The PDK used here is ASAP7 with modified .lib files: the timing, capacitance and power values were changed, while the .lef, .gds and wire RC files are unchanged. All results below are for the modified .lib, and differ from what the original PDK gives.

**src/rtl/sprite_motion_ctrl.sv**
```systemverilog
// sprite_motion_ctrl: tick-paced accelerating sprite mover with bounds clamp (define SPRITE_WRAP_EN for toroidal wrap)
module sprite_motion_ctrl #(
  parameter int XW = 11,
  parameter int YW = 10,
  parameter int SCREEN_W = 1280,
  parameter int SCREEN_H = 800,
  parameter int SPR_W = 140,
  parameter int SPR_H = 100,
  parameter int INIT_X = 520,
  parameter int INIT_Y = 300,
  parameter int TICK_DIV = 524288,
  parameter int STEP_MIN = 1,
  parameter int STEP_MAX = 8,
  parameter int ACCEL_TICKS = 16
) (
  input  logic          clk,
  input  logic          rst,
  input  logic          in_up,
  input  logic          in_down,
  input  logic          in_left,
  input  logic          in_right,
  output logic [XW-1:0] pos_x,
  output logic [YW-1:0] pos_y,
  output logic          tick,
  output logic          moving,
  output logic [3:0]    at_edge
);
  localparam int XMAX = SCREEN_W - SPR_W;
  localparam int YMAX = SCREEN_H - SPR_H;
  localparam int CW = $clog2(TICK_DIV);
  localparam int SW = $clog2(STEP_MAX + 1);
  localparam int HW = $clog2(ACCEL_TICKS + 1);
  localparam logic [3:0] EDGE0 = {INIT_Y == 0, INIT_Y == YMAX, INIT_X == 0, INIT_X == XMAX};
  typedef enum logic [1:0] {IDLE, ACCEL, CRUISE} state_t;
  state_t state, state_n;
  logic [CW-1:0] cnt;
  logic [SW-1:0] step, step_n, mv;
  logic [HW-1:0] hold, hold_n;
  logic upd, active, x_neg, x_over, y_neg, y_over;
  logic signed [1:0] dx, dy;
  logic [XW+1:0] sx, cx, x_lo, x_hi;
  logic [YW+1:0] sy, cy, y_lo, y_hi;
  logic [XW-1:0] nx;
  logic [YW-1:0] ny;
  assign upd = cnt == CW'(TICK_DIV - 1);
  assign dx = $signed({1'b0, in_right}) - $signed({1'b0, in_left});
  assign dy = $signed({1'b0, in_down}) - $signed({1'b0, in_up});
  assign active = (dx != 2'sd0) || (dy != 2'sd0);
  // While accelerating, the move on a step-increment tick already uses the incremented step
  always_comb begin
    state_n = state;
    step_n = step;
    hold_n = hold;
    mv = '0;
    if (!active) begin
      state_n = IDLE;
      step_n = SW'(STEP_MIN);
      hold_n = '0;
    end else if (state == IDLE) begin
      mv = SW'(STEP_MIN);
      hold_n = '0;
      state_n = (STEP_MIN == STEP_MAX) ? CRUISE : ACCEL;
    end else if (state == ACCEL) begin
      if (hold == HW'(ACCEL_TICKS - 1)) begin
        step_n = step + 1'b1;
        hold_n = '0;
        state_n = (step_n == SW'(STEP_MAX)) ? CRUISE : ACCEL;
      end else begin
        hold_n = hold + 1'b1;
      end
      mv = step_n;
    end else begin
      mv = SW'(STEP_MAX);
    end
  end
  always_comb begin
    sx = (XW+2)'(mv);
    sy = (YW+2)'(mv);
    cx = {2'b00, pos_x} + (dx == 2'sd1 ? sx : dx == -2'sd1 ? -sx : '0);
    cy = {2'b00, pos_y} + (dy == 2'sd1 ? sy : dy == -2'sd1 ? -sy : '0);
    x_neg = cx[XW+1];
    y_neg = cy[YW+1];
    x_over = !x_neg && cx[XW:0] > (XW+1)'(XMAX);
    y_over = !y_neg && cy[YW:0] > (YW+1)'(YMAX);
`ifdef SPRITE_WRAP_EN
    x_lo = cx + (XW+2)'(XMAX + 1);
    x_hi = cx - (XW+2)'(XMAX + 1);
    y_lo = cy + (YW+2)'(YMAX + 1);
    y_hi = cy - (YW+2)'(YMAX + 1);
`else
    x_lo = '0;
    x_hi = (XW+2)'(XMAX);
    y_lo = '0;
    y_hi = (YW+2)'(YMAX);
`endif
    nx = x_neg ? x_lo[XW-1:0] : x_over ? x_hi[XW-1:0] : cx[XW-1:0];
    ny = y_neg ? y_lo[YW-1:0] : y_over ? y_hi[YW-1:0] : cy[YW-1:0];
  end
  always_ff @(posedge clk) begin
    if (rst) begin
      cnt <= '0;
      tick <= 1'b0;
      state <= IDLE;
      step <= SW'(STEP_MIN);
      hold <= '0;
      pos_x <= XW'(INIT_X);
      pos_y <= YW'(INIT_Y);
      moving <= 1'b0;
      at_edge <= EDGE0;
    end else begin
      cnt <= upd ? '0 : cnt + 1'b1;
      tick <= upd;
      if (upd) begin
        state <= state_n;
        step <= step_n;
        hold <= hold_n;
        pos_x <= nx;
        pos_y <= ny;
        moving <= state_n != IDLE;
        at_edge <= {ny == '0, ny == YW'(YMAX), nx == '0, nx == XW'(XMAX)};
      end
    end
  end
endmodule

```
**config.mk**
```make
export PLATFORM = asap7
export DESIGN_NAME = sprite_motion_ctrl
export DESIGN_NICKNAME = d
export VERILOG_FILES = /design/src/rtl/sprite_motion_ctrl.sv
export SDC_FILE = /design/constraint.sdc
export NUM_CORES = 1
export LEC_CHECK = 0
export BC_NLDM_LIB_FILES = /design/modified/asap7sc7p5t_AO_RVT_FF_nldm_211120.lib /design/modified/asap7sc7p5t_INVBUF_RVT_FF_nldm_220122.lib /design/modified/asap7sc7p5t_OA_RVT_FF_nldm_211120.lib /design/modified/asap7sc7p5t_SIMPLE_RVT_FF_nldm_211120.lib /design/modified/asap7sc7p5t_SEQ_RVT_FF_nldm_220123.lib
export BUFFER_PORTS_ARGS = -buffer_cell BUFx3_ASAP7_75t_R
export CORE_UTILIZATION = 28
export CORNER = BC
export CTS_CLUSTER_SIZE = 12
export DETAILED_ROUTE_END_ITERATION = 10
export GPL_TIMING_DRIVEN = 0
export HOLD_SLACK_MARGIN = 8.0
export SLEW_MARGIN = 0
export SYNTH_ARGS = -nofsm -noshare
export SYNTH_HDL_FRONTEND = slang
export SYNTH_SLANG_ARGS = --single-unit
export TNS_END_PERCENT = 100
```
**constraint.sdc**
```tcl
# times in ps, capacitances in fF
create_clock -name clk -period 470 [get_ports clk]
set_input_delay 23.5 -clock clk [delete_from_list [all_inputs] [get_ports clk]]
set_output_delay 23.5 -clock clk [all_outputs]
set_load 1 [all_outputs]
```
**asap7_excerpts/config.mk**
```make
# Excerpt of asap7/config.mk
# A value set with ?= is a default, which the design's own settings replace.
export DONT_USE_CELLS          = *x1p*_ASAP7* *xp*_ASAP7*
export DONT_USE_CELLS          += SDF* ICG*
export IO_PLACER_H             ?= M4
export IO_PLACER_V             ?= M5
export PLACE_DENSITY ?= 0.60
export MIN_ROUTING_LAYER       ?= M2
export MIN_CLK_ROUTING_LAYER   ?= M4
export MAX_ROUTING_LAYER       ?= M7
```
**asap7_excerpts/tech.lef**
```lef
# Excerpt of asap7/lef/asap7_tech_1x_201209.lef
LAYER M1
  TYPE ROUTING ;
  DIRECTION VERTICAL ;
  PITCH 0.036 ;
  WIDTH 0.018 ;
END M1
LAYER M2
  TYPE ROUTING ;
  DIRECTION HORIZONTAL ;
  WIDTH 0.018 ;
  PITCH 0.045 0.036 ;
END M2
LAYER M3
  TYPE ROUTING ;
  DIRECTION VERTICAL ;
  PITCH 0.036 ;
  WIDTH 0.018 ;
END M3
LAYER M4
  TYPE ROUTING ;
  DIRECTION HORIZONTAL ;
  PITCH 0.048 ;
  WIDTH 0.024 ;
END M4
LAYER M5
  TYPE ROUTING ;
  DIRECTION VERTICAL ;
  PITCH 0.048 ;
  WIDTH 0.024 ;
END M5
LAYER M6
  TYPE ROUTING ;
  DIRECTION HORIZONTAL ;
  PITCH 0.064 ;
  WIDTH 0.032 ;
END M6
LAYER M7
  TYPE ROUTING ;
  DIRECTION VERTICAL ;
  PITCH 0.064 ;
  WIDTH 0.032 ;
  TYPE ROUTING ;
  DIRECTION VERTICAL ;
END M7
# Excerpt of asap7/lef/asap7sc7p5t_28_R_1x_220121a.lef
SITE asap7sc7p5t
  CLASS CORE ;
  SIZE 0.054 BY 0.270 ;
END asap7sc7p5t
```
**asap7_excerpts/setRC.tcl**
```tcl
# Excerpt of asap7/setRC.tcl
# kohm/um and fF/um, for estimates until the routed wires are extracted.
set_layer_rc -layer M2 -resistance 4.62311E-02 -capacitance 1.84542E-01
set_layer_rc -layer M3 -resistance 3.63251E-02 -capacitance 1.53955E-01
set_layer_rc -layer M4 -resistance 2.03083E-02 -capacitance 1.89434E-01
set_layer_rc -layer M5 -resistance 1.93005E-02 -capacitance 1.71593E-01
set_layer_rc -layer M6 -resistance 1.18619E-02 -capacitance 1.76146E-01
set_layer_rc -layer M7 -resistance 1.25311E-02 -capacitance 1.47030E-01
set_wire_rc -signal -resistance 3.23151E-02 -capacitance 1.73323E-01
set_wire_rc -clock -resistance 5.13971E-02 -capacitance 1.44549E-01
```
**asap7_excerpts/modified/cells.lib**
```liberty
/* modified .lib: these are not the original PDK's values */
/* An excerpt, not the whole library; the values are the modified ones that the flow read. It holds,
   for a selection of cell families, the type with the most instances after synthesis (run 1). It
   also covers part of the worst setup path after layout (run 1). Some of that path's arcs have
   their delay table, with only the index points near the path's slews and loads. Of an arc's
   conditions, only those that set its delay on the path are kept. Further tables are examples, with
   their first few index points only. Units and nominal conditions, the same in each file, are given
   once. Other cells, attributes and tables are omitted. */
/* /design/modified/asap7sc7p5t_AO_RVT_FF_nldm_211120.lib (modified) */
library (asap7sc7p5t_AO_RVT_FF_nldm_211120) {
  delay_model : table_lookup;
  capacitive_load_unit (1,ff);
  leakage_power_unit : "1pW";
  time_unit : "1ps";
  voltage_unit : "1V";
  input_threshold_pct_fall : 50;
  input_threshold_pct_rise : 50;
  nom_voltage : 0.77;
  output_threshold_pct_fall : 50;
  output_threshold_pct_rise : 50;
  slew_lower_threshold_pct_fall : 10;
  slew_lower_threshold_pct_rise : 10;
  slew_upper_threshold_pct_fall : 90;
  slew_upper_threshold_pct_rise : 90;
  lu_table_template (delay_template_7x7_x1) {
    variable_1 : input_net_transition;
    variable_2 : total_output_net_capacitance;
  }
  cell (AO21x1_ASAP7_75t_R) {
    area : 0.08748;
    leakage_power () {
      value : 51.6695;
    }
    pin (Y) {
      direction : output;
      function : "(A1 * A2) + (B)";
      timing () {
        related_pin : "B";
        timing_sense : positive_unate;
        timing_type : combinational;
        when : "(!A1 * A2)";
        cell_fall (delay_template_7x7_x1) {
          index_1 ("5, 10");
          index_2 ("0.72, 1.44, 2.88");
          values ( \
            "17.8332, 20.431, 24.9439", \
            "19.1598, 21.7596, 26.2593" \
          );
        }
      }
    }
    pin (A1) {
      direction : input;
      capacitance : 0.595208;
    }
    pin (A2) {
      direction : input;
      capacitance : 0.608806;
    }
    pin (B) {
      direction : input;
      capacitance : 0.609084;
    }
  }
}
/* /design/modified/asap7sc7p5t_INVBUF_RVT_FF_nldm_220122.lib (modified) */
library (asap7sc7p5t_INVBUF_RVT_FF_nldm_211120) {
  lu_table_template (delay_template_7x7_x1) {
    variable_1 : input_net_transition;
    variable_2 : total_output_net_capacitance;
  }
  cell (BUFx2_ASAP7_75t_R) {
    area : 0.0729;
    leakage_power () {
      value : 57.4059;
    }
    pin (Y) {
      direction : output;
      function : "A";
    }
    pin (A) {
      direction : input;
      capacitance : 0.675139;
    }
  }
  cell (BUFx6f_ASAP7_75t_R) {
    area : 0.1458;
    pin (Y) {
      direction : output;
      function : "A";
      timing () {
        related_pin : "A";
        timing_sense : positive_unate;
        timing_type : combinational;
        cell_fall (delay_template_7x7_x1) {
          index_1 ("5, 10, 20");
          index_2 ("2.88, 5.76");
          values ( \
            "8.51333, 9.70389", \
            "9.75652, 10.9384", \
            "12.0016, 13.2018" \
          );
        }
      }
    }
    pin (A) {
      direction : input;
      capacitance : 1.5598;
    }
  }
  cell (INVx1_ASAP7_75t_R) {
    area : 0.04374;
    leakage_power () {
      value : 27.0714;
    }
    pin (Y) {
      direction : output;
      function : "!A";
      timing () {
        related_pin : "A";
        timing_sense : negative_unate;
        timing_type : combinational;
        cell_rise (delay_template_7x7_x1) {
          index_1 ("5, 10, 20");
          index_2 ("0.72, 1.44, 2.88");
          values ( \
            "3.1918, 4.40543, 6.78193", \
            "4.1001, 5.43889, 7.80468", \
            "5.38553, 7.16385, 9.96607" \
          );
        }
      }
    }
    pin (A) {
      direction : input;
      capacitance : 0.752088;
    }
  }
}
/* /design/modified/asap7sc7p5t_OA_RVT_FF_nldm_211120.lib (modified) */
library (asap7sc7p5t_OA_RVT_FF_nldm_211120) {
  lu_table_template (delay_template_7x7_x1) {
    variable_1 : input_net_transition;
    variable_2 : total_output_net_capacitance;
  }
  cell (OA211x2_ASAP7_75t_R) {
    area : 0.11664;
    pin (Y) {
      direction : output;
      function : "(A1 * B * C) + (A2 * B * C)";
      timing () {
        related_pin : "C";
        timing_sense : positive_unate;
        timing_type : combinational;
        when : "(A1 * A2 * B)";
        cell_fall (delay_template_7x7_x1) {
          index_1 ("10, 20");
          index_2 ("1.44, 2.88");
          values ( \
            "20.6428, 22.7436", \
            "23.0049, 25.1092" \
          );
        }
      }
    }
    pin (A1) {
      direction : input;
      capacitance : 0.606106;
    }
    pin (A2) {
      direction : input;
      capacitance : 0.638869;
    }
    pin (B) {
      direction : input;
      capacitance : 0.489459;
    }
    pin (C) {
      direction : input;
      capacitance : 0.500932;
    }
  }
  cell (OA21x2_ASAP7_75t_R) {
    area : 0.10206;
    leakage_power () {
      value : 116.025;
    }
    pin (Y) {
      direction : output;
      function : "(A1 * B) + (A2 * B)";
    }
    pin (A1) {
      direction : input;
      capacitance : 0.69256;
    }
    pin (A2) {
      direction : input;
      capacitance : 0.726309;
    }
    pin (B) {
      direction : input;
      capacitance : 0.71268;
    }
  }
}
/* /design/modified/asap7sc7p5t_SIMPLE_RVT_FF_nldm_211120.lib (modified) */
library (asap7sc7p5t_SIMPLE_RVT_FF_nldm_250407) {
  lu_table_template (delay_template_7x7) {
    variable_1 : input_net_transition;
    variable_2 : total_output_net_capacitance;
  }
  power_lut_template (power_template_7x7) {
    variable_1 : input_transition_time;
    variable_2 : total_output_net_capacitance;
  }
  cell (AND3x1_ASAP7_75t_R) {
    area : 0.08748;
    cell_leakage_power : 78.6684;
    leakage_power () {
      value : 78.6684;
    }
    pin (Y) {
      direction : output;
      function : "(A * B * C)";
      timing () {
        related_pin : "A";
        timing_sense : positive_unate;
        timing_type : combinational;
        cell_fall (delay_template_7x7) {
          index_1 ("10, 20, 40");
          index_2 ("2.88, 5.76, 11.52");
          values ( \
            "11.4106, 15.8525, 24.6556", \
            "13.0861, 17.5441, 26.3564", \
            "15.3417, 19.8307, 28.6696" \
          );
        }
      }
    }
    pin (A) {
      direction : input;
      capacitance : 0.666388;
    }
    pin (B) {
      direction : input;
      capacitance : 0.624696;
    }
    pin (C) {
      direction : input;
      capacitance : 0.658325;
    }
  }
  cell (FAx1_ASAP7_75t_R) {
    area : 0.20412;
    cell_leakage_power : 126.524;
    leakage_power () {
      value : 126.524;
    }
    pin (CON) {
      direction : output;
      function : "(!A * !B) + (!A * !CI) + (!B * !CI)";
      timing () {
        related_pin : "A";
        timing_sense : negative_unate;
        timing_type : combinational;
        when : "(!B * CI)";
        cell_fall (delay_template_7x7) {
          index_1 ("20, 40, 80");
          index_2 ("2.88, 5.76, 11.52");
          values ( \
            "17.0219, 25.6018, 42.6862", \
            "19.7417, 28.5047, 45.6272", \
            "23.8597, 33.6725, 51.4637" \
          );
        }
      }
    }
    pin (SN) {
      direction : output;
      function : "(A * B * !CI) + (A * !B * CI) + (!A * B * CI) + (!A * !B * !CI)";
    }
    pin (A) {
      direction : input;
      capacitance : 2.12501;
    }
    pin (B) {
      direction : input;
      capacitance : 2.33166;
    }
    pin (CI) {
      direction : input;
      capacitance : 1.71734;
    }
  }
  cell (NAND2x1_ASAP7_75t_R) {
    area : 0.08748;
    cell_leakage_power : 84.7064;
    leakage_power () {
      value : 84.7064;
    }
    pin (Y) {
      direction : output;
      function : "(!A) + (!B)";
      timing () {
        related_pin : "A";
        timing_sense : negative_unate;
        timing_type : combinational;
        cell_rise (delay_template_7x7) {
          index_1 ("5, 10, 20");
          index_2 ("0.72, 1.44");
          values ( \
            "6.66925, 8.39119", \
            "8.07882, 9.81105", \
            "10.5731, 12.6342" \
          );
        }
      }
      internal_power () {
        related_pin : "B";
        rise_power (power_template_7x7) {
          index_1 ("5, 10");
          index_2 ("0.72, 1.44");
          values ( \
            "0.181294, 0.198213", \
            "0.165351, 0.18003" \
          );
        }
      }
    }
    pin (A) {
      direction : input;
      capacitance : 1.06819;
    }
    pin (B) {
      direction : input;
      capacitance : 1.06974;
    }
  }
  cell (NOR2x1_ASAP7_75t_R) {
    area : 0.08748;
    cell_leakage_power : 58.7173;
    leakage_power () {
      value : 58.7173;
    }
    pin (Y) {
      direction : output;
      function : "(!A * !B)";
    }
    pin (A) {
      direction : input;
      capacitance : 0.947813;
    }
    pin (B) {
      direction : input;
      capacitance : 0.960645;
    }
  }
  cell (NOR2x2_ASAP7_75t_R) {
    area : 0.1458;
    pin (Y) {
      direction : output;
      function : "(!A * !B)";
      timing () {
        related_pin : "A";
        timing_sense : negative_unate;
        timing_type : combinational;
        cell_rise (delay_template_7x7) {
          index_1 ("20, 40");
          index_2 ("2.88, 5.76");
          values ( \
            "8.73817, 11.8069", \
            "10.6581, 14.3309" \
          );
        }
      }
    }
    pin (A) {
      direction : input;
      capacitance : 1.83423;
    }
    pin (B) {
      direction : input;
      capacitance : 1.93712;
    }
  }
  cell (OR3x1_ASAP7_75t_R) {
    area : 0.08748;
    cell_leakage_power : 50.9647;
    leakage_power () {
      value : 50.9647;
    }
    pin (Y) {
      direction : output;
      function : "(A) + (B) + (C)";
      timing () {
        related_pin : "B";
        timing_sense : positive_unate;
        timing_type : combinational;
        cell_fall (delay_template_7x7) {
          index_1 ("5, 10, 20");
          index_2 ("2.88, 5.76");
          values ( \
            "23.6961, 30.4171", \
            "24.648, 31.3787", \
            "26.6564, 33.3872" \
          );
        }
      }
    }
    pin (A) {
      direction : input;
      capacitance : 0.804045;
    }
    pin (B) {
      direction : input;
      capacitance : 0.75422;
    }
    pin (C) {
      direction : input;
      capacitance : 0.79491;
    }
  }
  cell (XNOR2x2_ASAP7_75t_R) {
    area : 0.16038;
    cell_leakage_power : 168.258;
    leakage_power () {
      value : 168.258;
    }
    pin (Y) {
      direction : output;
      function : "(A * B) + (!A * !B)";
      timing () {
        related_pin : "A";
        timing_sense : negative_unate;
        timing_type : combinational;
        when : "!B";
        cell_fall (delay_template_7x7) {
          index_1 ("5, 10");
          index_2 ("1.44, 2.88");
          values ( \
            "29.0268, 32.0949", \
            "30.7561, 33.8224" \
          );
        }
      }
      internal_power () {
        related_pin : "B";
        rise_power (power_template_7x7) {
          index_1 ("5, 10");
          index_2 ("1.44, 2.88");
          values ( \
            "0.743131, 0.754858", \
            "0.736032, 0.747057" \
          );
        }
      }
    }
    pin (A) {
      direction : input;
      capacitance : 1.27704;
    }
    pin (B) {
      direction : input;
      capacitance : 1.19692;
    }
  }
}
/* /design/modified/asap7sc7p5t_SEQ_RVT_FF_nldm_220123.lib (modified) */
library (asap7sc7p5t_SEQ_RVT_FF_nldm_220123) {
  lu_table_template (delay_template_7x7) {
    variable_1 : input_net_transition;
    variable_2 : total_output_net_capacitance;
  }
  power_lut_template (passive_power_template_7x1) {
    variable_1 : input_transition_time;
  }
  cell (DFFHQNx1_ASAP7_75t_R) {
    area : 0.2916;
    leakage_power () {
      value : 120.558;
    }
    pin (QN) {
      direction : output;
      function : "IQN";
      timing () {
        related_pin : "CLK";
        timing_sense : non_unate;
        timing_type : rising_edge;
        cell_fall (delay_template_7x7) {
          index_1 ("10, 20, 40");
          index_2 ("0.72, 1.44, 2.88");
          values ( \
            "33.0711, 36.5708, 42.2331", \
            "35.7318, 39.2324, 44.8888", \
            "39.5853, 43.0752, 48.7303" \
          );
        }
      }
    }
    pin (CLK) {
      direction : input;
      capacitance : 0.568991;
      internal_power () {
        when : "(!D * !QN)";
        fall_power (passive_power_template_7x1) {
          index_1 ("5, 10");
          values ( \
            "0.47446, 0.47063" \
          );
        }
      }
    }
    pin (D) {
      direction : input;
      capacitance : 0.677272;
    }
    ff (IQN,IQNN) {
      clocked_on : "CLK";
      next_state : "!D";
    }
  }
}
```
The following results are with the modified .lib, not the original.
-- Word level (Yosys, flattened, before mapping)
Index checks and enable logic that the tools add are counted.
- $add $sub $neg: 9
- eq/ne operators: 13
- reduce and logical (&&, ||, !) cells: 14
- muxes and demuxes: 24
- magnitude comparators: 2
- operators by type and width (operator ; count):
    4-bit two-way mux ; 7
    13-bit two-way mux ; 2
    12-bit two-way mux ; 2
    11-bit two-way mux ; 2
    10-bit two-way mux ; 2
    5-bit two-way mux ; 4
    19-bit by 1-bit adder with 19-bit output (second input constant) ; 1
    19-bit equality test (second input constant) ; 1
    11-bit by 13-bit adder with 13-bit output ; 1
    4-bit negator with 13-bit output ; 1
    10-bit by 12-bit adder with 12-bit output ; 1
    12-bit by 11-bit > comparator with 1-bit output (second input constant) ; 1
    4-bit negator with 12-bit output ; 1
    11-bit equality test (second input constant) ; 1
    11-bit by 10-bit > comparator with 1-bit output (second input constant) ; 1
    11-bit zero test ; 1
    10-bit equality test (second input constant) ; 1
    10-bit zero test ; 1
    2-bit two-way mux ; 5
    2-bit by 1-bit equality test with 1-bit output (second input constant) ; 3
    2-bit nonzero test ; 3
    5-bit by 1-bit adder with 5-bit output (second input constant) ; 1
    5-bit by 4-bit equality test with 1-bit output (second input constant) ; 1
    4-bit by 1-bit adder with 4-bit output (second input constant) ; 1
    13 further kinds ; 17
- input port bits: 6
- bits in registers: 57
- output and inout port bits: 27

-- Longest topological paths before layout
Gate-level depths: netlist (run 1).
- word-level depth: 14
- mapped depth: 20

-- Worst setup path after synthesis (run 1)
OpenSTA, ideal clock, no wires.
- path kind: register -> register
- from: reg hold[2]
- to: reg at_edge[1]
- data required time: 455.3 ps
- slack: 4.6 ps
- setup time: 14.7 ps
- period minus slack after synthesis: 465.4 ps
- arrival: 450.8 ps
- stages on the path, launching flop included: 20
- cells stage by stage: DFFHQNx1 OR3x1 OR4x1 XNOR2x2 AND2x2 XNOR2x2 AO32x1 FAx1 INVx1 FAx1 AO31x2 OA211x2 AO22x1 XNOR2x2 OR4x1 AND4x1 OA21x2 BUFx2 NAND2x1 AO32x1
- longest elaborated chain between the ends: 14
- elaborated cells between the ends (all ways): 15
- those cells by class: 2 x add/sub; 1 x order compare; 1 x eq/ne; 8 x mux; 3 x reduce/logical
- RTL lines (item ; RTL line ; source):
    from (decl) ; 38 ; logic [HW-1:0] hold, hold_n;
    from (signal assigned) ; 116 ; hold <= hold_n;
    5-bit by 4-bit equality test with 1-bit output * ; 64 ; if (hold == HW'(ACCEL_TICKS - 1)) begin
    4-bit two-way mux * ; 64 ;
    4-bit two-way mux * ; 63 ; end else if (state == ACCEL) begin
    4-bit two-way mux * ; 59 ; end else if (state == IDLE) begin
    4-bit two-way mux * ; 55 ; if (!active) begin
    4-bit negator with 13-bit output ; 79 ; cx = {2'b00, pos_x} + (dx == 2'sd1 ? sx : dx == -2'sd1 ? -sx : '0);
    13-bit two-way mux ; 79 ;
    13-bit two-way mux * ; 79 ;
    11-bit by 13-bit adder with 13-bit output * ; 79 ;
    12-bit by 11-bit > comparator with 1-bit output or 1-bit zero test (tied branches) ; 83 ; x_over = !x_neg && cx[XW:0] > (XW+1)'(XMAX);
    1-bit logical AND ; 83 ;
    11-bit two-way mux ; 96 ; nx = x_neg ? x_lo[XW-1:0] : x_over ? x_hi[XW-1:0] : cx[XW-1:0];
    11-bit two-way mux * ; 96 ;
    11-bit zero test * ; 120 ; at_edge <= {ny == '0, ny == YW'(YMAX), nx == '0, nx == XW'(XMAX)};
    to (signal assigned) ; 120 ;
    to (decl) ; 26 ; output logic [3:0] at_edge
Mark *: on every way between the ends. The rest lies on a longest branch, timed or not.
A chain may end at the register's enable or synchronous reset.

-- Worst setup path in the final report (run 1)
- from: reg hold[0]
- to: reg at_edge[3]
- longest elaborated chain between the ends: 14
- elaborated cells between the ends (all ways): 15
- those cells by class: 2 x add/sub; 1 x order compare; 1 x eq/ne; 8 x mux; 3 x reduce/logical
- RTL lines (item ; RTL line ; source):
    5-bit by 4-bit equality test with 1-bit output * ; 64 ;
    4-bit two-way mux * ; 64 ;
    4-bit two-way mux * ; 63 ;
    4-bit two-way mux * ; 59 ;
    4-bit two-way mux * ; 55 ;
    4-bit negator with 12-bit output ; 80 ; cy = {2'b00, pos_y} + (dy == 2'sd1 ? sy : dy == -2'sd1 ? -sy : '0);
    12-bit two-way mux ; 80 ;
    12-bit two-way mux * ; 80 ;
    10-bit by 12-bit adder with 12-bit output * ; 80 ;
    11-bit by 10-bit > comparator with 1-bit output or 1-bit zero test (tied branches) ; 84 ; y_over = !y_neg && cy[YW:0] > (YW+1)'(YMAX);
    1-bit logical AND ; 84 ;
    10-bit two-way mux ; 97 ; ny = y_neg ? y_lo[YW-1:0] : y_over ? y_hi[YW-1:0] : cy[YW-1:0];
    10-bit two-way mux * ; 97 ;
    10-bit zero test * ; 120 ;
Marks and branches as above.

-- The excerpt's cells in the synthesized netlist (run 1)
- cells by type (cell ; count ; total area (µm²)):
    DFFHQNx1 ; 57 ; 16.621
    INVx1 ; 52 ; 2.274
    NAND2x1 ; 47 ; 4.112
    AND3x1 ; 37 ; 3.237
    AO21x1 ; 32 ; 2.799
    OR3x1 ; 32 ; 2.799
    OA21x2 ; 30 ; 3.062
    XNOR2x2 ; 28 ; 4.491
    NOR2x1 ; 27 ; 2.362
    BUFx2 ; 20 ; 1.458
    OA211x2 ; 15 ; 1.750
    FAx1 ; 4 ; 0.816
    BUFx6f ; 1 ; 0.146
    types not in the excerpt (28) ; 168 ; 20.383
    total ; 550 ; 66.310

-- Worst setup path after layout (run 1), arc by arc
With extracted wires. A load is pins plus wire; the timer also models wire resistance, so a delay can differ from the table's value at that load.
- path kind: register -> register
- launch clock arrival: 34.7 ps
- arcs (cell ; pins ; transitions ; wire delay to the input (ps) ; slew at the input (ps) ; fanout ; load capacitance (fF) ; arc delay (ps) ; output arrival (ps)):
    DFFHQNx1 ; CLK->QN ; rise->fall ; 0.0 ; 13.6 ; 1 ; 1.57 ; 38.0 ; 72.7
    BUFx6f ; A->Y ; fall->fall ; 0.1 ; 17.7 ; 5 ; 4.81 ; 11.9 ; 84.7
    OR3x1 ; B->Y ; fall->fall ; 0.9 ; 6.8 ; 4 ; 3.33 ; 25.0 ; 110.6
    OR4x1 ; D->Y ; fall->fall ; 0.2 ; 19.9 ; 4 ; 4.64 ; 36.1 ; 146.9
    XNOR2x2 ; A->Y ; fall->rise ; 1.0 ; 28.9 ; 2 ; 1.47 ; 30.0 ; 177.9
    AND2x2 ; B->Y ; rise->rise ; 0.0 ; 10.9 ; 2 ; 2.73 ; 12.1 ; 190.0
    XNOR2x2 ; A->Y ; rise->fall ; 0.2 ; 8.5 ; 2 ; 2.12 ; 31.6 ; 221.8
    AOI22x1 ; B1->Y ; fall->rise ; 0.1 ; 12.8 ; 1 ; 2.14 ; 17.7 ; 239.6
    FAx1 ; A->CON ; rise->fall ; 0.0 ; 26.8 ; 3 ; 3.26 ; 19.0 ; 258.7
    AO221x2 ; A1->Y ; fall->fall ; 0.1 ; 29.8 ; 2 ; 1.97 ; 36.0 ; 294.8
    AND3x1 ; A->Y ; fall->fall ; 0.3 ; 14.2 ; 5 ; 4.21 ; 13.8 ; 309.0
    OR5x1 ; C->Y ; fall->fall ; 0.6 ; 16.2 ; 3 ; 2.55 ; 35.3 ; 344.8
    OA211x2 ; C->Y ; fall->fall ; 0.3 ; 19.6 ; 1 ; 0.67 ; 21.8 ; 366.9
    AO21x1 ; B->Y ; fall->fall ; 0.0 ; 6.6 ; 1 ; 0.67 ; 18.1 ; 385.1
    AO222x2 ; A1->Y ; fall->fall ; 0.1 ; 8.1 ; 6 ; 6.06 ; 46.4 ; 431.5
    NOR2x2 ; A->Y ; fall->rise ; 1.1 ; 28.6 ; 6 ; 5.04 ; 11.7 ; 444.3
    AO21x1 ; B->Y ; rise->rise ; 0.5 ; 16.1 ; 1 ; 0.89 ; 16.2 ; 461.1
    AO32x2 ; A2->Y ; rise->rise ; 0.2 ; 10.6 ; 1 ; 0.72 ; 24.4 ; 485.6
- arrival: 485.7 ps
- data required time: 497.1 ps
- slack: 11.5 ps

The following results are with the modified .lib, not the original.
==> metrics.txt, run 1 <==
R2R cell count=17; CTS tree=done; Total GRT Usage=5.74%; main combinational cell family by area after synthesis=simple AND/OR/NAND/NOR gates; crit path cell chain=BUFx6f -> OR3x1 -> OR4x1 -> XNOR2x2 -> AND2x2 -> XNOR2x2 -> AOI22x1 -> FAx1 -> AO221x2 -> AND3x1 -> OR5x1 -> OA211x2 -> AO21x1 -> AO222x2 -> NOR2x2 -> AO21x1 -> AO32x2; TritonRoute pass-1 iters=4; Finished Layout Cells=727; synthesized area=66.3 µm²; Syn Inst Count=550; Post-Place Worst Slack=-19.1 ps; Iteration-0 DRC Markers=125; RSZ-0062 raised after global routing=no; total negative slack=0 ps; CTS root buf=BUFx4; Hold Slack=15.5 ps; CP delay by family, top=compound AO/OA/AOI/OAI gates; critical path type=reg -> reg; chip height=17.4 µm; Yosys warning total=1; grt total ovfl=0; port bufs=32; Final Setup Violations=0; placed cells=694; Min-Delay Path Class=in -> reg; Initial Util=28.6%; minimum clock period after layout=459 ps; stages on the worst setup path=17; switch share=41.4%; final worst-path setup slack=11.5 ps; top cell type's share of synthesized area=25.1%; Required @ worst endpoint=497 ps; syn nets=560; clock share of power=42.7%; CP Data Arrival Time=486 ps; IO Count=33; Final ANT Viol Nets=0; Top FF cell, synth=DFFHQNx1; flops & latches, synth=57; Die Wd=17.4 µm; # diodes=0; total die area=302 µm²; fraction of layout cells with a size suffix above 1=36.3%; Simple-Gate Fraction of Synth Area=31.8%; Final Max Slew Viols=0; total wire length=1420 µm; Syn-to-layout area delta=14.0%; design area=75.6 µm²; number of global-route vias before repair=4,589; Slew @ Worst Pin=67.4 ps; Max Cap Violations=0; Distinct cells, synth=41; CP peak stage delay=46 ps; Net Sw Power=0.136 mW; Flop pwr share=36.9%; CP Launch Type=flop; WL/cell=1.96 µm; Worst-Skew Late Latency=35 ps; Tcrit/Tclk final=97.6%; total CTS buffers=9; total core area=232 µm²; worst path buffer plus inverter count=1; Comb power frac=20.4%; Leak Pwr=46.1 nW; first-pass GRT wire length=2260 µm; CTS Buffer Depth=2; post-synthesis sequential area ratio=25.1%; Std-Cell Rows=56; critical path fanouts, max=6; VDD IR-drop max=0.00207 V; dpl cell area=72.4 µm²; Internal Pwr Total=0.192 mW; CTS H-tree depth=3; Placer Congestion=0.564; post-DR vias/cell=7.06; Relative slew margins=78.9%; Final Hold Viols=0; cell taking the most area after synthesis=DFFHQNx1; clock skew=2.35 ps; Max Fclk=2180 MHz; Clock Sinks=57; synth top area cells=DFFHQNx1 25%, XNOR2x2 6.8%, NAND2x1 6.2%; final design utilization=32.6%; asr flop ratio synth=0%; xor/xnor share of the synthesized area=7.52%; Pwr Total=0.327 mW; largest net degree at the start of global routing=13; Avg Cell Area, Syn=0.121 µm²; Compound-Gate Fraction of Synth Area=28.2%; DRC violations left=0; Via Count=5,133; Adder-Cell Fraction of Synth Area=1.43%; nets@finish=620; CTS clock-pin slew for the worst setup and hold paths=14 ps; post-DP HPWL=1110 µm; CP endpoint kind=flop; PD cells=4330 nW/µm²; CP max stage cell=AO222x2; Worst Hold Depth=4; status=finished, final reports clean
[sequential cells by signal, indices dropped and copies added, names as in the netlist]
name / flops
hold: 5
state: 2
cnt: 19
moving: 1
pos_y: 10
pos_x: 11
at_edge: 4
tick: 1
step: 4
[metal layers]
| layer | up-vias | track usage [%] | wire [µm] |
|---|---|---|---|
| M5 | 0 | 1.01 | 26 |
| M7 | - | 0 | 0 |
| M3 | 208 | 11.5 | 701 |
| M2 | 2800 | 13.7 | 601 |
| M6 | 0 | 0 | 0 |
| M1 | 2092 | - | - |
| M4 | 33 | 1.67 | 94 |
[kinds of logic (layout without fill, tap and decap cells)]
| family | count (synthesis) | after routing |
|---|---|---|
| and+or+nand+nor | 227 | 227 |
| xor gates and xnor gates | 31 | 31 |
| adders and majority gates | 5 | 5 |
| DFF | 57 | 57 |
| buffers and inverters | 74 | 139 |
| AOI/OAI and AO/OA | 156 | 156 |
[power by group through the flow]
stage	Combinational (mW)	Clock, mW	Sequential (mW)
after floorplan	0.0569	0	0.125
after global placement	0.0649	0	0.125
after detailed placement	0.0649	0	0.125
after CTS	0.0657	0.142	0.121
after global routing	0.0699	0.147	0.121
final	0.0668	0.140	0.121
[cells in the mapped netlist, drive strengths merged, types with 5 or more instances]
master and number:
OR3 32, XNOR2 29, AOI21 15, DFFHQN 57, NOR2 27, OR2 15, AND4 5, OR4 14
AND2 30, BUF 22, AO32 13, OAI21 16, OA21 30, INV 52, AND3 37, OA211 15
AND5 9, NAND2 47, AO221 12, AO21 32
[cell type report]
class                   count  area [µm²]
repair buffers             49        4.27
flip-flops and latches     57        16.7
multi-input cells         419        45.8
inverters                  52        2.27
fillers                  1135         156
clock buffers               9       0.919
well taps                 112        3.27
clock inverters             7       0.671
plain buffers              22        1.76
[layout by cell type, fill, tap and decap left out, types with 3 or more instances in the layout]
master    count
DFFHQNx1     55
INVx1        52
BUFx3        49
NAND2x1      47
AND3x1       37
OR3x1        32
AO21x1       32
OA21x2       30
AND2x2       29
XNOR2x2      28
NOR2x1       26
BUFx2        20
OAI21x1      16
OR2x2        15
AOI21x1      15
OA211x2      15
OR4x1        14
AO32x1       12
AO221x1      11
AND5x1        9
BUFx4         9
AND4x1        5
AOI22x1       4
NAND3x1       4
AO31x2        4
FAx1          4
NOR3x1        3
AOI221x1      3
OR5x1         3
AO22x1        3
AOI211x1      3
[worst paths after layout]
| kind | start | end | slack (ps) |
|---|---|---|---|
| setup / recovery | hold[0] | at_edge[3] | 11 |
| hold / removal | rst | state[1] | 15 |
| setup reg to reg | hold[0] | at_edge[3] | 11 |
| hold reg to reg | at_edge[2] | at_edge[2] | 35 |
[worst register-to-register path, delay by kind of cell (launching register included)]
family          cells  stage delay (ps)
xor+xnor            2               63
buf+inv             1               12
flops               1               38
compound gates      7              182
fa+ha+maj           1               19
simple gates        6              137
[what timing repair did]
item / 4_1_cts / 5_1_grt
gates resized for setup: 3 / 5
pin swaps: 7 / 16
hold buffers: 1 / 0
setup buffers: 6 / 10
hold endpoints to repair: 1 / 0
setup endpoints to repair: 12 / 12
Power figures use the tool's default switching activity.
==> run 2: changes to the inputs <==
CORE_ASPECT_RATIO = 0.6   (was default)
REMOVE_ABC_BUFFERS = 1   (was default)
The following results are with the modified .lib, not the original.
==> run 2 against run 1 <==
Effect of this change:
- critical path depth shrank 3
- worst setup slack lost 2.6 ps
- cell count shrank 6.5%
- core utilization shrank 0.61 points
- clock skew grew 0.89 ps
- critical path type unchanged
- clock power grew 6%
- routed wire length grew 4.8%
- non-clock buffer count shrank 21
- die area grew 0.68%
- total power grew 2.2%
- largest power group unchanged
==> metrics.txt, run 2 (synthesis gave the netlist of run 1 again) <==
status=finished, final reports clean; CTS H-tree depth=3 (unchanged); Slew @ Worst Pin=87.3 ps (+19.9 ps); first-pass GRT wire length=2360 µm (+4.2%); Leak Pwr=45.1 nW (-2.1%); CTS Buffer Depth=2 (unchanged); worst path buffer plus inverter count=0 (-1); CTS clock-pin slew for the worst setup and hold paths=14 ps (about the same); CTS tree=done; CP peak stage delay=51 ps (+5 ps); setup slack, reg-to-reg=9 ps (-3 ps); Final Hold Viols=0 (unchanged); clock skew=3.24 ps (+0.891 ps); most frequent cells in the layout=54 x DFFHQNx1, 52 x INVx1, 47 x NAND2x1, 47 x BUFx3, 37 x AND3x1; Final Max Slew Viols=0 (unchanged); design area=73.6 µm² (-2.6%); DRC violations left=0 (unchanged); Syn-to-layout area delta=11.0%; # fillers=1,039 (-8.5%); max FFs per register=19 (unchanged); chip height=13.9 µm (-20%); CP delay by family, top=compound AO/OA/AOI/OAI gates; Worst-Skew Late Latency=36 ps (about the same); total CTS buffers=9 (unchanged); number of global-route vias before repair=4,691 (+2.2%); Post-Place Worst Slack=-39.4 ps (-20.3 ps); nets@finish=599 (-3.4%); VDD IR-drop max=0.00144 V (-30%); # diodes=0 (unchanged); Placer Congestion=0.531 (-5.8%); Hold Startpoint=rst; final worst-path setup slack=8.88 ps (-2.58 ps); Via Count=5,271 (+2.7%); R2R Path Start=hold[0]; Initial Util=28.8% (+0.22 points); fraction of layout cells with a size suffix above 1=34.3% (-1.9 points); Required @ worst endpoint=495 ps (-2 ps); reg2reg end=pos_y[4]; Final Setup Violations=0 (unchanged); Clock Sinks=57 (unchanged); TritonRoute pass-1 iters=5 (+1); Worst Hold Depth=3 (-1); Die Wd=21.9 µm (+26%); most numerous cell on the critical path=OR2x2; Max Cap Violations=0 (unchanged); IO Count=33 (unchanged); Std-Cell Rows=43 (-23%); WL/cell=2.19 µm (+12%); Iteration-0 DRC Markers=121 (-3.2%); PD cells=4540 nW/µm² (+5.0%); total core area=230 µm² (-0.77%); CP endpoint kind=flop; Hold Crit Endpoint=hold[1]; Pwr Total=0.335 mW (+2.2%); minimum clock period after layout=461 ps (+2.58 ps); port bufs=32 (unchanged); grt total ovfl=0 (unchanged); most common cell after layout, fill and taps aside=DFFHQNx1; largest net degree at the start of global routing=30 (+17); critical path type=reg -> reg; Total GRT Usage=5.96% (+0.23 points); final design utilization=32.0% (-0.61 points); biggest registers after layout=cnt: 19 flops, pos_x: 11 flops, pos_y: 10 flops; dpl cell area=69.9 µm² (-3.4%); CTS root buf=BUFx4; post-DP HPWL=1160 µm (+4.1%); Tcrit/Tclk final=98.1% (+0.55 points); CP max stage cell=AO32x2; Reg with most FFs=cnt; Relative slew margins=72.7% (-6.2 points); total die area=304 µm² (+0.68%); CP Data Arrival Time=486 ps (about the same); post-DR vias/cell=7.75 (+9.8%); Max Fclk=2170 MHz (-0.56%); CP Launch Type=flop; crit path cell chain=OR3x2 -> OR5x2 -> XNOR2x1 -> AO32x2 -> OR2x2 -> AO32x1 -> AND2x4 -> OR5x1 -> OA211x2 -> AO21x1 -> AO222x2 -> OR2x2 -> AO221x1 -> OAI21x1; Final ANT Viol Nets=0 (unchanged); R2R cell count=14 (-3); total wire length=1490 µm (+4.8%); critical path fanouts, max=7 (+1); Min-Delay Path Class=in -> reg
-- run 2: worst max path at each step --
stage / startpoint / endpoint / cells past startpoint
2_1_floorplan: hold[0] / at_edge[1] / 18
3_3_place_gp: hold[0] / at_edge[1] / 18
3_5_place_dp: hold[0] / at_edge[1] / 18
4_1_cts: hold[2] / at_edge[3] / 16
5_1_grt: hold[2] / pos_y[4] / 17
6_report: hold[0] / pos_y[4] / 14
-- run 2: worst min-delay path: stages --
cell and delay (ps):
BUFx2 7, BUFx3 14, AOI21x1 10
-- run 2: per-layer routing --
layer	track usage, %	up-vias	wire [µm]
M7	0	-	0
M6	0	0	0
M5	0.943	0	22
M4	2.27	34	138
M3	10.7	307	664
M2	15.2	2879	667
M1	-	2051	-
-- run 2: what timing repair did --
item	in CTS	in global routing
gates resized for setup	5	2
pin swaps	5	15
setup buffers	5	11
hold buffers	2	0
hold endpoints to repair	8	0
setup endpoints to repair	21	5
-- run 2: layout make-up --
type	instances	area [µm²]	share of cell area, %
Clock buffer	10	1.15	1.56
Clock inverter	6	0.802	1.09
Inverter	52	2.27	3.09
Multi-Input combinational cell	419	45.8	62.2
Sequential cell	57	16.7	22.6
Tap cell	86	2.51	3.41
Timing Repair Buffer	50	4.40	5.98
-- run 2: per-stage QoR --
step           hold WS [ps]  TNS [ps]  cells
3_3_place_gp           33.3      -269    646
4_1_cts                9.66         0    669
6_report               12.1         0    680
5_1_grt                11.0    -0.314    680
3_5_place_dp           34.1      -353    646
2_1_floorplan          18.6     -7.80    528
-- run 2: report_power, final --
| part | internal (mW) | leakage (nW) | switching [mW] |
|---|---|---|---|
| registers | 0.119 | 7.39 | 0.00130 |
| logic | 0.0257 | 36.7 | 0.0397 |
| clock network | 0.0550 | 0.992 | 0.0934 |
==> run 3: changes to the inputs <==
CAP_MARGIN = 20   (was default)
CORE_MARGIN = 1.5   (was default)
SLEW_MARGIN = 5   (was 0)
The following results are with the modified .lib, not the original.
==> run 3 against run 2 <==
Effect of this change:
- core utilization is 0.26 points lower
- critical path type unchanged
- non-clock buffer count is 5 lower
- die area is 12% higher
- total power is 0.62% lower
- routed wire length is 1.3% higher
- hold slack worse by 2.0 ps
- sequential power hardly changed
- clock power hardly changed
==> metrics.txt, run 3 (synthesis gave the netlist of run 1 again) <==
status=finished, final reports clean; Std-Cell Rows=43 (unchanged); CP delay by family, top=compound AO/OA/AOI/OAI gates; Tcrit/Tclk final=98.1% (about the same); GR peak layer=M2; Initial Util=28.8% (unchanged); nets@finish=594 (-0.83%); Die Wd=22.9 µm (+4.6%); Iteration-0 DRC Markers=146 (+21%); crit path from=hold[2]; critical path type=reg -> reg; register area=16.7 µm² (unchanged); grt M2 use=14.4% (-0.86 points); CP peak stage delay=47 ps (-5 ps); total die area=341 µm² (+12%); RSZ-0062 raised after global routing=yes; CTS tree=done; Final ANT Viol Nets=0 (unchanged); total core area=230 µm² (unchanged); R2R Path Start=hold[2]; Max Fclk=2170 MHz (about the same); post-DR vias/cell=7.79 (+0.43%); grt total ovfl=0 (unchanged); Worst-Skew Late Latency=36 ps (about the same); setup slack, reg-to-reg=9 ps (about the same); CTS H-tree depth=3 (unchanged); Max Cap Violations=0 (unchanged); Total GRT Usage=5.29% (-0.67 points); clock skew=2.88 ps (-0.368 ps); largest net degree at the start of global routing=30 (unchanged); Hold Slack=10.1 ps (-1.99 ps); port bufs=32 (unchanged); routing usage on M3=8.78% (-1.9 points); M4 Track Usage GR=1.86% (-0.41 points); CTS root buf=BUFx4; worst path buffer plus inverter count=0 (unchanged); CTS clock-pin slew for the worst setup and hold paths=14 ps (about the same); stages on the worst setup path=16 (+2); Min-Delay Path Class=in -> reg; Clock Sinks=57 (unchanged); CP endpoint kind=flop; biggest registers after layout=cnt: 19 flops, pos_x: 11 flops, pos_y: 10 flops; TritonRoute pass-1 iters=3 (-2); total CTS buffers=9 (unchanged); crit path cell chain=OR3x2 -> OR4x2 -> XNOR2x2 -> AND2x2 -> XNOR2x2 -> AOI22x1 -> FAx1 -> AO221x2 -> AND3x1 -> OR5x1 -> OA211x2 -> AO21x1 -> AO222x2 -> OR2x2 -> AO221x1 -> OAI21x1; CP max stage cell=AO222x2; CTS Buffer Depth=2 (unchanged); IO Count=33 (unchanged); R2R cell count=16 (+2); CP Data Arrival Time=486 ps (about the same); Finished Layout Cells=675 (-0.74%); VDD IR-drop max=0.00181 V (+25%); max FFs per register=19 (unchanged); Via Count=5,255 (-0.30%); most frequent cells in the layout=54 x DFFHQNx1, 52 x INVx1, 47 x NAND2x1, 42 x BUFx3, 37 x AND3x1; Reg with most FFs=cnt; Required @ worst endpoint=495 ps (about the same); CP Launch Type=flop; placed cells=646 (unchanged); first-pass GRT wire length=2380 µm (+0.93%); total wire length=1510 µm (+1.3%); PD cells=4550 nW/µm² (+0.20%); # diodes=0 (unchanged); Final Max Slew Viols=0 (unchanged); area of the multi-input gates=45.8 µm² (about the same); Slew @ Worst Pin=89.8 ps (+2.52 ps); Placer Congestion=0.544 (+2.3%); Syn-to-layout area delta=10.1%; chip height=14.9 µm (+7.2%); fraction of layout cells with a size suffix above 1=34.0% (-0.39 points); Leak Pwr=44.7 nW (-1.0%); Relative slew margins=71.9% (-0.79 points); most numerous cell on the critical path=XNOR2x2; Final Hold Viols=0 (unchanged); WL/cell=2.24 µm (+2.0%); most common cell after layout, fill and taps aside=DFFHQNx1; critical path fanouts, max=6 (-1); worst setup path end=pos_y[4]; post-DP HPWL=1160 µm (+0.72%); Final Setup Violations=0 (unchanged); # fillers=1,061 (+2.1%); reg2reg end=pos_y[4]; DRC violations left=0 (unchanged); number of global-route vias before repair=4,624 (-1.4%); minimum clock period after layout=461 ps (-0.0557 ps); Worst Hold Depth=3 (unchanged)
run 3: changes by cell type in the layout (fill, tap and decap cells not counted), sizes merged:
cell     previous run  this run
CKINVDC             1         0
BUF                60        56
run 3: per-layer routing:
| layer | wire [µm] | up-vias |
|---|---|---|
| M3 | 653 | 294 |
| M4 | 143 | 33 |
| M2 | 689 | 2886 |
| M6 | 0 | 0 |
| M7 | 0 | - |
| M5 | 25 | 0 |
| M1 | - | 2042 |
run 3: what timing repair did:
action,4_1_cts,5_1_grt
gates resized for setup,5,3
pin swaps,5,8
setup buffers,4,7
hold endpoints to repair,8,0
hold buffers,2,0
endpoints found under the setup margin,19,9
run 3: report_power, final:
group          total, mW  internal [mW]  switching, mW
Clock              0.147         0.0599         0.0870
Combinational     0.0649         0.0253         0.0395
Sequential         0.121          0.120        0.00126
run 3: metrics by stage:
step	total power, mW	util [%]	TNS, ps	setup WS, ps	area, µm²
2_1_floorplan	0.179	-	-7.80	-7.80	64.6
3_3_place_gp	0.188	30.4	-269	-34.3	69.9
3_5_place_dp	0.188	30.4	-306	-35.8	69.9
4_1_cts	0.334	31.4	0	0.684	72.3
5_1_grt	0.344	31.7	-1.39	-1.39	73.0
6_report	0.332	31.7	0	8.93	73.0
run 3: worst min path at each step:
stage | to | start | slack [ps]
floorplan | hold[3] | rst | 19
detailed placement | at_edge[2] | at_edge[2] | 34
CTS | step[1] | rst | 10
global route | hold[1] | rst | 10
global placement | at_edge[2] | at_edge[2] | 33
finish | hold[1] | rst | 10
run 3: layout make-up:
cell class / instances / share of cell area, %
Multi-Input combinational cell: 419 / 62.8
Sequential cell: 57 / 22.8
Timing Repair Buffer: 45 / 5.43
Tap cell: 86 / 3.43
Inverter: 52 / 3.11
Clock buffer: 11 / 1.82
Clock inverter: 5 / 0.619
run 3: tightest hold or removal path: stages:
cell and delay [ps]:
BUFx2 7, BUFx3 14, AOI21x1 10
